==> src/rtl/score_counter.sv <==
// score_counter: button/command front end for the 3-digit score display.
// Two raw buttons go through synchronisers, tick-sampled debouncers and
// one-pulse detectors. Game-logic commands (clr, add_en) and the button
// pulses update a saturating 8-bit score.
// The rst_n port is an active-high synchronous reset.
// Optional build macro SCORE_AUTOREPEAT_EN adds auto-repeat on held buttons.
// DEB_LEN must be at least 2.
module score_counter #(
  parameter int MAX_SCORE = 255,
  parameter int DIV_BITS  = 16,
  parameter int DEB_LEN   = 4
`ifdef SCORE_AUTOREPEAT_EN
  ,
  parameter int REP_DELAY = 16,
  parameter int REP_RATE  = 4
`endif
) (
  input  logic       clk,
  input  logic       rst_n,
  input  logic       btn_inc,
  input  logic       btn_dec,
  input  logic       clr,
  input  logic       add_en,
  input  logic [7:0] add_val,
  output logic [7:0] num,
  output logic       inc_pulse,
  output logic       dec_pulse,
  output logic       sat_hit
);

  localparam logic [7:0] MAX8 = 8'(MAX_SCORE);
  localparam logic [8:0] MAX9 = 9'(MAX_SCORE);

  // Clip a 9-bit sum to the score ceiling.
  function automatic logic [7:0] clip_score(input logic [8:0] sum);
    return (sum > MAX9) ? MAX8 : sum[7:0];
  endfunction

  // True when a 9-bit sum had to be clipped.
  function automatic logic over_max(input logic [8:0] sum);
    return (sum > MAX9);
  endfunction

  // Index 0 = increment button, index 1 = decrement button.
  logic [1:0]          btn_raw;
  logic [1:0]          sync_p0, sync_p1;
  logic [DEB_LEN-1:0]  shreg [2];
  logic [1:0]          lvl, lvl_prev, pulse_p;
  logic [1:0]          rep_fire;
  logic [DIV_BITS-1:0] pre_cnt;
  logic                tick;
  logic [8:0]          add_sum;

  assign btn_raw = {btn_dec, btn_inc};
  assign tick    = &pre_cnt;
  assign add_sum = {1'b0, num} + {1'b0, add_val};

  // Free-running prescaler; tick marks the all-ones cycle before wrap.
  always_ff @(posedge clk) begin
    if (rst_n) pre_cnt <= '0;
    else       pre_cnt <= pre_cnt + 1'b1;
  end

  // ---- stage p0/p1: two-flop synchronisers for the asynchronous buttons
  always_ff @(posedge clk) begin
    if (rst_n) begin
      sync_p0 <= '0;
      sync_p1 <= '0;
    end else begin
      sync_p0 <= btn_raw;
      sync_p1 <= sync_p0;
    end
  end

  // ---- debounce: sample on tick, level flips only on a full run of equal samples
  always_ff @(posedge clk) begin
    if (rst_n) begin
      for (int b = 0; b < 2; b++) shreg[b] <= '0;
      lvl <= '0;
    end else begin
      for (int b = 0; b < 2; b++) begin
        if (tick) shreg[b] <= {shreg[b][DEB_LEN-2:0], sync_p1[b]};
        if (&shreg[b])       lvl[b] <= 1'b1;
        else if (~|shreg[b]) lvl[b] <= 1'b0;
      end
    end
  end

`ifdef SCORE_AUTOREPEAT_EN
  localparam int REP_W = $clog2(REP_DELAY + REP_RATE) + 1;
  logic [REP_W-1:0] rep_cnt [2];
  logic [REP_W-1:0] rep_nxt [2];

  // Next repeat count: counts ticks up to the delay, then cycles through the rate window.
  always_comb begin
    rep_fire = '0;
    for (int b = 0; b < 2; b++) begin
      rep_nxt[b] = (rep_cnt[b] == REP_W'(REP_DELAY + REP_RATE - 1)) ?
                   REP_W'(REP_DELAY) : rep_cnt[b] + 1'b1;
      rep_fire[b] = tick & lvl[b] & (rep_nxt[b] == REP_W'(REP_DELAY));
    end
  end

  // Repeat tick counters run only while the debounced level is held high.
  always_ff @(posedge clk) begin
    for (int b = 0; b < 2; b++) begin
      if (rst_n || !lvl[b]) rep_cnt[b] <= '0;
      else if (tick)        rep_cnt[b] <= rep_nxt[b];
    end
  end
`else
  assign rep_fire = '0;
`endif

  // ---- one-pulse: registered rising-edge detect of the debounced levels
  always_ff @(posedge clk) begin
    if (rst_n) begin
      lvl_prev <= '0;
      pulse_p  <= '0;
    end else begin
      lvl_prev <= lvl;
      pulse_p  <= (lvl & ~lvl_prev) | rep_fire;
    end
  end

  assign inc_pulse = pulse_p[0];
  assign dec_pulse = pulse_p[1];

  // ---- score: commands outrank button pulses; pulses lost to a command are dropped
  always_ff @(posedge clk) begin
    if (rst_n) begin
      num     <= '0;
      sat_hit <= 1'b0;
    end else if (clr) begin
      num     <= '0;
      sat_hit <= 1'b0;
    end else if (add_en) begin
      num     <= clip_score(add_sum);
      sat_hit <= over_max(add_sum);
    end else if (inc_pulse && !dec_pulse) begin
      if (num == MAX8) begin
        sat_hit <= 1'b1;
      end else begin
        num     <= num + 8'd1;
        sat_hit <= 1'b0;
      end
    end else if (dec_pulse && !inc_pulse) begin
      if (num == 8'd0) begin
        sat_hit <= 1'b1;
      end else begin
        num     <= num - 8'd1;
        sat_hit <= 1'b0;
      end
    end else begin
      sat_hit <= 1'b0;
    end
  end

endmodule

==> config.mk <==
export PLATFORM = ihp-sg13g2
export DESIGN_NAME = score_counter
export DESIGN_NICKNAME = d
export VERILOG_FILES = /design/src/rtl/score_counter.sv
export SDC_FILE = /design/constraint.sdc
export NUM_CORES = 1
export LEC_CHECK = 0
export ABC_AREA = 1
export BUFFER_PORTS_ARGS = -buffer_cell sg13g2_buf_4
export CAP_MARGIN = 20
export CORE_ASPECT_RATIO = 1.25
export CORE_MARGIN = 25
export CORE_UTILIZATION = 45
export CTS_BUF_LIST = sg13g2_buf_16
export DETAILED_ROUTE_END_ITERATION = 10
export PLACE_DENSITY = 0.63
export SYNTH_ARGS = -nofsm -noshare
export SYNTH_HDL_FRONTEND = slang
export SYNTH_SLANG_ARGS = --single-unit
==> constraint.sdc <==
create_clock -name clk -period 2.1 [get_ports clk]
set_input_delay 0.21 -clock clk [delete_from_list [all_inputs] [get_ports clk]]
set_output_delay 0.21 -clock clk [all_outputs]
set_load 0.005 [all_outputs]
==> flow_metrics.env, run 1 <==
export IMPL_outcome="completed"
export IMPL_clk_latency_ns=0.16
export IMPL_whs_path_depth=2
export IMPL_antenna_found_initial=0
export IMPL_rows=28
export IMPL_core_sq_mm=0.00925
export IMPL_power_density_mw_per_mm2=397
export IMPL_dp_hpwl_microns=5490
export IMPL_grtUsageTotal=0.0463
export IMPL_clock_skew_ns=0.00338
export IMPL_finalCritPeriodShare=0.824
export IMPL_syn_area_per_cell_sq_um=14.2
export IMPL_reg2reg_depth=13
export IMPL_grt_pass1_wl_microns=11900
export IMPL_cap_violations=0
export IMPL_worst_pin_slew_ns=0.397
export IMPL_ys_seq_area_frac=0.486
export IMPL_cp_start_kind="flip-flop"
export IMPL_multi_input_area_sq_mm=0.00196
export IMPL_ctsHtreeMaxLevel=3
export IMPL_drt_initial_drc_count=95
export IMPL_power_leakage_nw=262
export IMPL_fill_cells=539
export IMPL_drtPass1Iterations=4
export IMPL_areaGrowthSynthToFinish_pct=25.6
export IMPL_routabilityCongestion=0.475
export IMPL_layout_common_cells="58 x nand2_1, 43 x dfrbpq_1, 43 x tiehi"
export IMPL_vias=1987
export IMPL_ir_drop_mv=3.13
export IMPL_design_area_sq_mm=0.00545
export IMPL_ys_ff_latch=43
export IMPL_hold_violations=0
export IMPL_wire_per_inst_microns=17.7
export IMPL_avgViaCountPerCell=5.12
export IMPL_layout_commonest_cell="nand2_1"
export IMPL_overflow=0
export IMPL_synthCells=305
export IMPL_root_buffer="buf_16"
export IMPL_r2r_end="shreg[0][0]$_SDFFCE_PN0P_"
export IMPL_ant_nets=0
export IMPL_setup_viol_count_final=0
export IMPL_port_buffers=24
export IMPL_die_h_microns=160
export IMPL_ys_flop_type="dfrbpq_1"
export IMPL_yosysWarnings=1
export IMPL_cp_required_ns=2.14
export IMPL_seq_area_sq_mm=0.00211
export IMPL_grt_pass1_vias=1992
export IMPL_min_to="sync_p0[0]$_SDFF_PP0_"
export IMPL_clkTransAtPathRegs_ns=0.02
export IMPL_drv_fanout=0
export IMPL_drive_gt1_frac=0.106
export IMPL_power_mw=2.16
export IMPL_cp_max_fo=8
export IMPL_path_class="reg2reg"
export IMPL_relSlewSlack=0.841
export IMPL_clockBufferDepth=2
export IMPL_num_io_pins=25
export IMPL_hold_class="in2reg"
export IMPL_drc=0
export IMPL_clkSinkCount=43
export IMPL_min_from="rst_n"
export IMPL_reg2reg_slack_ns=0.37
export IMPL_dieArea_sq_mm=0.0220
export IMPL_slew_violations=0
export IMPL_post_cts_resized=0
export IMPL_antenna_cells=0
export IMPL_fmax_mhz=578
export IMPL_ys_types=25
export IMPL_critPathCaptureType="flip-flop"
export IMPL_holdWs_ns=0.199
export IMPL_layout_nets=399
export IMPL_synth_area_sq_mm=0.00434
export IMPL_grt_max_degree=9
export IMPL_finalWirelength_microns=6850
export IMPL_grt_setup_unrepaired="false"
export IMPL_finalSetupTns_ns=0
export IMPL_taps=0
export IMPL_placed_cell_area_sq_mm=0.00499
export IMPL_r2r_start="pre_cnt[0]$_SDFF_PP0_"
export IMPL_dieWidth_microns=138
export IMPL_start_util=0.469
export IMPL_cp_data_arrival_time_ns=1.77
export IMPL_fin_crit_ns=1.73
export IMPL_cts_made_buffers=9
export IMPL_cts_tree="built"
==> stage by stage <==
step	worst slack (ns)	std cells	utilization
finish	0.370	388	0.589
global route	0.0795	388	0.589
CTS	0.207	386	0.587
detailed placement	0.224	372	0.540
global placement	0.327	372	0.540
floorplan	0.570	347	-
==> layout make-up <==
cell class	instances	share of cell area
clock inverters	5	0.00500
multi-input cells	218	0.361
clock buffers	9	0.0750
tie cells	43	0.0573
inverters	34	0.0340
flip-flops and latches	43	0.387
repair buffers	36	0.0813
==> sequential cells by signal (all words and copies together) (netlist names) <==
register / flops
pre_cnt: 16
num: 8
shreg: 8
lvl: 2
lvl_prev: 2
pulse_p: 2
sync_p0: 2
sync_p1: 2
sat_hit: 1
==> metal layers <==
metal   GRT usage  part of all wire  up-vias  routed length (microns)
Metal1          -                 -     1137                        -
Metal2      0.120              0.56      835                     3840
Metal3     0.0708              0.42       15                     2900
Metal4          0             0.016        0                      111
Metal5          0                 0        -                        0
==> where the power goes <==
part	internal (mW)	switching, mW	total (mW)
combinational	0.0643	0.0800	0.144
sequential	1.13	0.0101	1.14
clock	0.629	0.253	0.882
total	1.82	0.343	2.16
==> kinds of logic after synthesis <==
group | after synthesis | share of synthesized area
and+or+nand+nor | 160 | 0.308
xor gates and xnor gates | 18 | 0.0602
other | 1 | 0.00167
buffers and inverters | 43 | 0.0598
DFF | 43 | 0.486
AOI/OAI and AO/OA | 40 | 0.0845
==> critical path: stages, from the launching register on <==
cell and delay, ns:
dfrbpq_1 0.20, nand2_2 0.06, nor2b_2 0.08, nand2_2 0.07
nor2b_2 0.08, nand3_1 0.14, nor3_2 0.14, nand4_1 0.20
nor3_2 0.16, nand3_1 0.11, buf_4 0.10, nor2_2 0.13
nand2_1 0.08, nand2_1 0.05
==> how the worst max path moves through the flow <==
stage                                      from                   endpoint  slack [ns]  cells past startpoint
after floorplan           pre_cnt[0]$_SDFF_PP0_  shreg[0][7]$_SDFFCE_PN0P_        0.57                     13
after global placement    pre_cnt[0]$_SDFF_PP0_  shreg[0][0]$_SDFFCE_PN0P_        0.33                     12
after detailed placement  pre_cnt[0]$_SDFF_PP0_  shreg[0][0]$_SDFFCE_PN0P_        0.22                     12
after CTS                 pre_cnt[0]$_SDFF_PP0_  shreg[0][0]$_SDFFCE_PN0P_        0.21                     12
after global routing      pre_cnt[0]$_SDFF_PP0_  shreg[0][1]$_SDFFCE_PN0P_        0.08                     13
final                     pre_cnt[0]$_SDFF_PP0_  shreg[0][0]$_SDFFCE_PN0P_        0.37                     13
==> Yosys cell counts, types with 2 or more instances <==
cell	instances	area [sq um]
nand2_2	2	21.8
a21oi_1	21	191
xor2_1	6	87.1
nor3_1	18	163
nand2b_1	7	63.5
nand4_1	3	32.7
nor2b_2	2	25.4
nand3b_1	3	38.1
nor2_1	32	232
o21ai_1	18	163
nand2_1	58	421
nor3_2	2	32.7
nor4_1	3	32.7
dfrbpq_1	43	2110
xnor2_1	12	174
inv_1	34	185
nand3_1	19	172
buf_1	7	50.8
nor2b_1	9	81.6
==> what timing repair did <==
action | in CTS | in global routing
hold buffers | 0 | 0
setup endpoints to repair | 0 | 8
setup buffers | 0 | 2
hold endpoints to repair | 0 | 0
No activity file was read; power rests on OpenSTA's default activity.
==> run 2: changes to the inputs <==
==> constraint.sdc (replaced) <==
create_clock -name clk -period 1.66 [get_ports clk]
set_input_delay 0.166 -clock clk [delete_from_list [all_inputs] [get_ports clk]]
set_output_delay 0.166 -clock clk [all_outputs]
set_load 0.005 [all_outputs]
==> flow_metrics.env, run 2 (synthesized netlist as in run 1, its figures left out) <==
export IMPL_fin_ws_ns=0.00294
export IMPL_drt_initial_drc_count=122
export IMPL_core_sq_mm=0.00925
export IMPL_worst_pin_slew_ns=0.395
export IMPL_final_core_util=0.626
export IMPL_finalWirelength_microns=7570
export IMPL_design_area_sq_mm=0.00579
export IMPL_antenna_found_initial=0
export IMPL_dr_wl_metal3_microns=3080
export IMPL_clock_skew_ns=0.00204
export IMPL_drv_fanout=0
export IMPL_crit_path_cell_trace="buf_1 > buf_1 > buf_1 > buf_1 > buf_1 > buf_1 > buf_1 > buf_1 > buf_1 > buf_1 > buf_1 > buf_1 > buf_1 > buf_1 > buf_1 > buf_1 > buf_1 > buf_1 > nor2_1 > nor3_1"
export IMPL_fmax_mhz=603
export IMPL_dieWidth_microns=138
export IMPL_metal4_length_microns=190
export IMPL_hold_class="in2reg"
export IMPL_max_stage_delay_ns=0.18
export IMPL_crit_buf_inv=18
export IMPL_reg2reg_slack_ns=0.003
export IMPL_largest_registers="pre_cnt x16, num x8, shreg x8"
export IMPL_clockBufferDepth=2
export IMPL_dp_hpwl_microns=5570
export IMPL_wire_per_inst_microns=17.9
export IMPL_grt_use_metal2=0.119
export IMPL_finalCritPeriodShare=0.998
export IMPL_clkTransAtPathRegs_ns=0.02
export IMPL_fill_cells=522
export IMPL_min_to="sync_p0[1]$_SDFF_PP0_"
export IMPL_cts_hold_buf=0
export IMPL_die_h_microns=160
export IMPL_clkSinkCount=43
export IMPL_outcome="completed"
export IMPL_top_register="pre_cnt"
export IMPL_reg2reg_depth=20
export IMPL_r2r_start="pre_cnt[0]$_SDFF_PP0_"
export IMPL_layout_common_cells="47 x nand2_1, 43 x tiehi, 42 x buf_1"
export IMPL_num_io_pins=25
export IMPL_crit_top_cell="buf_1"
export IMPL_cp_top_family="buffers and inverters"
export IMPL_grt_pass1_vias=2042
export IMPL_power_density_mw_per_mm2=477
export IMPL_setup_viol_count_final=0
export IMPL_grt_busiest_layer="Metal2"
export IMPL_grtUsageTotal=0.0462
export IMPL_wl_metal2_microns=4300
export IMPL_final_cell_count_no_fill=423
export IMPL_vias=2126
export IMPL_place_ws_ns=0.0994
export IMPL_hold_violations=0
export IMPL_cap_violations=0
export IMPL_clk_latency_ns=0.16
export IMPL_layout_commonest_cell="nand2_1"
export IMPL_crit_slowest_cell="dfrbpq_2"
export IMPL_grt_pass1_wl_microns=11900
export IMPL_antenna_cells=0
export IMPL_start_util=0.469
export IMPL_critPathCaptureType="flip-flop"
export IMPL_r2r_end="pre_cnt[1]$_SDFF_PP0_"
export IMPL_overflow=0
export IMPL_power_leakage_nw=246
export IMPL_placed_cell_area_sq_mm=0.00508
export IMPL_drc=0
export IMPL_power_mw=2.76
export IMPL_cp_start_kind="flip-flop"
export IMPL_port_buffers=24
export IMPL_ir_drop_mv=6.61
export IMPL_dieArea_sq_mm=0.0220
export IMPL_min_from="btn_dec"
export IMPL_cp_required_ns=1.69
export IMPL_layout_nets=434
export IMPL_fin_crit_ns=1.66
export IMPL_cp_data_arrival_time_ns=1.69
export IMPL_grt_util_metal4=0
export IMPL_whs_path_depth=2
export IMPL_grt_max_degree=9
export IMPL_path_class="reg2reg"
export IMPL_routabilityCongestion=0.477
export IMPL_relSlewSlack=0.843
export IMPL_cts_made_buffers=9
export IMPL_cts_tree="built"
export IMPL_areaGrowthSynthToFinish_pct=33.5
export IMPL_grtUsagemetal3=0.0711
export IMPL_avgViaCountPerCell=5.03
export IMPL_taps=0
export IMPL_cp_max_fo=2
export IMPL_root_buffer="buf_16"
export IMPL_drtPass1Iterations=4
export IMPL_rows=28
export IMPL_dp_cells=383
export IMPL_slew_violations=0
export IMPL_ant_nets=0
export IMPL_drive_gt1_frac=0.139
export IMPL_ctsHtreeMaxLevel=3
export IMPL_largest_reg_flops=16
export IMPL_grt_setup_unrepaired="true"
-- run 2: layout make-up --
cell class                      instances  area (sq um)  share of cell area
Clock buffer                            9           408              0.0705
Clock inverter                          5          27.2             0.00470
Inverter                               34           185              0.0320
Multi-Input combinational cell        218          2010               0.347
Sequential cell                        43          2110               0.364
Tie cell                               43           312              0.0539
Timing Repair Buffer                   71           738               0.128
-- run 2: worst max-delay path by stage --
stage	startpoint	to	slack [ns]	depth (start not counted)
2_1_floorplan	pre_cnt[0]$_SDFF_PP0_	shreg[0][7]$_SDFFCE_PN0P_	0.13	13
3_5_place_dp	pre_cnt[0]$_SDFF_PP0_	shreg[0][5]$_SDFFCE_PN0P_	0.1	13
6_report	pre_cnt[0]$_SDFF_PP0_	pre_cnt[1]$_SDFF_PP0_	0.003	20
5_1_grt	pre_cnt[0]$_SDFF_PP0_	pre_cnt[1]$_SDFF_PP0_	-0.16	20
3_3_place_gp	pulse_p[0]$_SDFF_PP0_	num[7]$_SDFFE_PP0P_	0.15	11
4_1_cts	pre_cnt[0]$_SDFF_PP0_	shreg[0][5]$_SDFFCE_PN0P_	0.09	13
-- run 2: what timing repair did --
| item | 4_1_cts | 5_1_grt |
|---|---|---|
| endpoints found under the hold margin | 0 | 0 |
| setup buffers | 0 | 26 |
| endpoints found under the setup margin | 0 | 10 |
| resized for setup | 0 | 17 |
-- run 2: report_power, final --
group / total (mW) / internal (mW) / switching [mW]
logic: 0.203 / 0.0926 / 0.110
clock network: 1.12 / 0.796 / 0.324
registers: 1.44 / 1.43 / 0.0114
total: 2.76 / 2.32 / 0.445
-- run 2: layer usage --
metal   share of wire  vias up
Metal1              -     1208
Metal2           0.57      890
Metal3           0.41       28
Metal4          0.025        0
Metal5              0        -
-- run 2: worst reg2reg max path, delay by kind of cell, from the launching register on --
family | cells | stage delay [ns]
AND/OR/NAND/NOR | 2 | 0.12
buffers and inverters | 18 | 1.20
flip-flops | 1 | 0.18
-- run 2: metrics by stage --
stage	TNS (ns)	hold WS, ns
after floorplan	0	0.221
after global placement	0	0.227
after detailed placement	0	0.229
after CTS	0	0.144
after global routing	-0.388	0.151
final	0	0.156
==> run 3: changes to the inputs <==
--- a/config.mk
+++ b/config.mk
@@ -5,7 +5,6 @@
 export SDC_FILE = /design/constraint.sdc
 export NUM_CORES = 1
 export LEC_CHECK = 0
-export ABC_AREA = 1
 export BUFFER_PORTS_ARGS = -buffer_cell sg13g2_buf_4
 export CAP_MARGIN = 20
 export CORE_ASPECT_RATIO = 1.25
@@ -13,7 +12,7 @@
 export CORE_UTILIZATION = 45
 export CTS_BUF_LIST = sg13g2_buf_16
 export DETAILED_ROUTE_END_ITERATION = 10
-export PLACE_DENSITY = 0.63
+export MAX_ROUTING_LAYER = Metal4
 export SYNTH_ARGS = -nofsm -noshare
 export SYNTH_HDL_FRONTEND = slang
 export SYNTH_SLANG_ARGS = --single-unit
==> flow_metrics.env, run 3 <==
export IMPL_outcome="completed"
export IMPL_wire_per_inst_microns=19.4
export IMPL_layout_common_cells="43 x dfrbpq_1, 43 x tiehi, 36 x nand2_1"
export IMPL_cp_data_arrival_time_ns=1.59
export IMPL_finalWirelength_microns=7890
export IMPL_ant_nets=0
export IMPL_root_buffer="buf_16"
export IMPL_largest_registers="pre_cnt x16, num x8, shreg x8"
export IMPL_hold_violations=0
export IMPL_num_io_pins=25
export IMPL_p_sw_mw=0.456
export IMPL_top_register="pre_cnt"
export IMPL_grtUsageTotal=0.0707
export IMPL_routabilityCongestion=0.614
export IMPL_antenna_found_initial=0
export IMPL_antenna_cells=0
export IMPL_power_density_mw_per_mm2=468
export IMPL_syn_area_per_cell_sq_um=15.2
export IMPL_max_stage_delay_ns=0.21
export IMPL_ys_ff_latch=43
export IMPL_synth_top_area_cell="dfrbpq_1"
export IMPL_overflow=0
export IMPL_slew_violations=0
export IMPL_p_seq_frac=0.523
export IMPL_clkTransAtPathRegs_ns=0.02
export IMPL_clkSinkCount=43
export IMPL_ir_drop_mv=7.52
export IMPL_cap_violations=0
export IMPL_crit_path_cell_trace="nand4_1 > nor3_2 > and4_1 > and3_2 > and3_2 > and4_1 > buf_4 > nand2_2 > a21oi_2"
export IMPL_critPathCaptureType="flip-flop"
export IMPL_relSlewSlack=0.888
export IMPL_path_class="reg2reg"
export IMPL_synthCells=310
export IMPL_p_int_mw=2.31
export IMPL_clk_latency_ns=0.16
export IMPL_ys_types=33
export IMPL_crit_slowest_cell="dfrbpq_1"
export IMPL_switching_share=0.165
export IMPL_clock_skew_ns=0.00387
export IMPL_finalSetupTns_ns=0
export IMPL_hold_class="in2reg"
export IMPL_areaGrowthSynthToFinish_pct=25.7
export IMPL_taps=0
export IMPL_dieWidth_microns=141
export IMPL_port_buffers=24
export IMPL_synth_area_leaders="dfrbpq_1 45%, nand2_1 5.7%, nor2_1 5.2%"
export IMPL_power_leakage_nw=277
export IMPL_avgViaCountPerCell=5.45
export IMPL_grt_pass1_wl_microns=13200
export IMPL_setup_viol_count_final=0
export IMPL_ys_seq_area_frac=0.448
export IMPL_dp_hpwl_microns=6260
export IMPL_synth_top_area_share=0.448
export IMPL_vias=2217
export IMPL_yosysWarnings=1
export IMPL_die_h_microns=164
export IMPL_drv_fanout=0
export IMPL_cts_tree="built"
export IMPL_clockPowerShare=0.407
export IMPL_drt_initial_drc_count=105
export IMPL_ctsHtreeMaxLevel=3
export IMPL_drive_gt1_frac=0.143
export IMPL_fmax_mhz=643
export IMPL_grt_setup_unrepaired="false"
export IMPL_dieArea_sq_mm=0.0232
export IMPL_rows=29
export IMPL_cp_max_fo=8
export IMPL_largest_reg_flops=16
export IMPL_grt_max_degree=9
export IMPL_grt_pass1_vias=2285
export IMPL_synth_top_cells_by_count="43 x dfrbpq_1, 37 x nand2_1, 34 x nor2_1"
export IMPL_cp_required_ns=1.70
export IMPL_finalCritPeriodShare=0.936
export IMPL_core_sq_mm=0.00994
export IMPL_cts_made_buffers=9
export IMPL_drtPass1Iterations=4
export IMPL_worst_pin_slew_ns=0.281
export IMPL_fin_crit_ns=1.55
export IMPL_p_comb_frac=0.071
export IMPL_synth_most_common_cell="dfrbpq_1"
export IMPL_cp_start_kind="flip-flop"
export IMPL_cts_hold_buf=0
export IMPL_ys_flop_type="dfrbpq_1"
export IMPL_start_util=0.473
export IMPL_clockBufferDepth=2
export IMPL_final_core_util=0.594
export IMPL_layout_nets=418
export IMPL_drc=0
export IMPL_synth_area_sq_mm=0.00470
-- run 3: power groups by stage --
stage | clock (mW) | combinational, mW | sequential (mW)
6_report | 1.13 | 0.196 | 1.45
5_1_grt | 1.18 | 0.220 | 1.45
4_1_cts | 1.14 | 0.193 | 1.45
3_5_place_dp | 0 | 0.192 | 1.46
3_3_place_gp | 0 | 0.191 | 1.46
2_1_floorplan | 0 | 0.127 | 1.45
-- run 3: cell families after synthesis --
| kind of cell | count (synthesis) | synth area share |
|---|---|---|
| AND/OR/NAND/NOR | 156 | 0.296 |
| AO/OA/AOI/OAI | 56 | 0.135 |
| flip-flops | 43 | 0.448 |
| buffers and inverters | 31 | 0.0471 |
| XOR/XNOR | 22 | 0.0679 |
| multiplexers | 1 | 0.00386 |
| other | 1 | 0.00154 |
-- run 3: per-layer routing --
layer   vias to the layer above  global-route usage  routed length [microns]
Metal1                     1247                   -                        -
Metal2                      955               0.143                     4780
Metal5                        -                   -                        0
Metal3                       15              0.0695                     3020
Metal4                        0                   0                      103
-- run 3: what timing repair did --
action                                  4_1_cts  5_1_grt
setup buffers                                 0        2
endpoints found under the setup margin        0       15
resized for setup                             0        3
-- run 3: per-stage QoR --
stage          cells  cell area (sq um)  power, mW  hold WS, ns  setup slack, ns
6_report         407               5910       2.77        0.155            0.106
5_1_grt          407               5910       2.85        0.119           0.0108
3_5_place_dp     391               5450       1.65        0.224           0.0532
4_1_cts          405               5880       2.78        0.146           0.0457
2_1_floorplan    352               5010       1.58        0.214           0.0705
3_3_place_gp     391               5450       1.65        0.223           0.0859
-- run 3: final timing paths --
check	cells after the start	slack [ns]	start	endpoint
hold / removal	2	0.15	btn_dec	sync_p0[1]$_SDFF_PP0_
setup reg to reg	9	0.11	pre_cnt[1]$_SDFF_PP0_	shreg[0][2]$_SDFFCE_PN0P_
setup / recovery	9	0.11	pre_cnt[1]$_SDFF_PP0_	shreg[0][2]$_SDFFCE_PN0P_
hold reg to reg	1	0.23	lvl_prev[1]$_SDFF_PP0_	pulse_p[1]$_SDFF_PP0_
-- run 3: final cells by class --
cell class,count,area (sq um)
flip-flops and latches,43,2110
inverters,15,83.5
fillers,569,4030
clock buffers,9,408
tie cells,43,312
multi-input cells,235,2370
repair buffers,57,604
clock inverters,5,27.2
-- run 3: worst max-delay path: cells and delay by family (launching register included) --
family                 cells  cell delay [ns]
AO/OA/AOI/OAI              1             0.06
buffers and inverters      1             0.13
flip-flops                 1             0.21
AND/OR/NAND/NOR            7             1.04
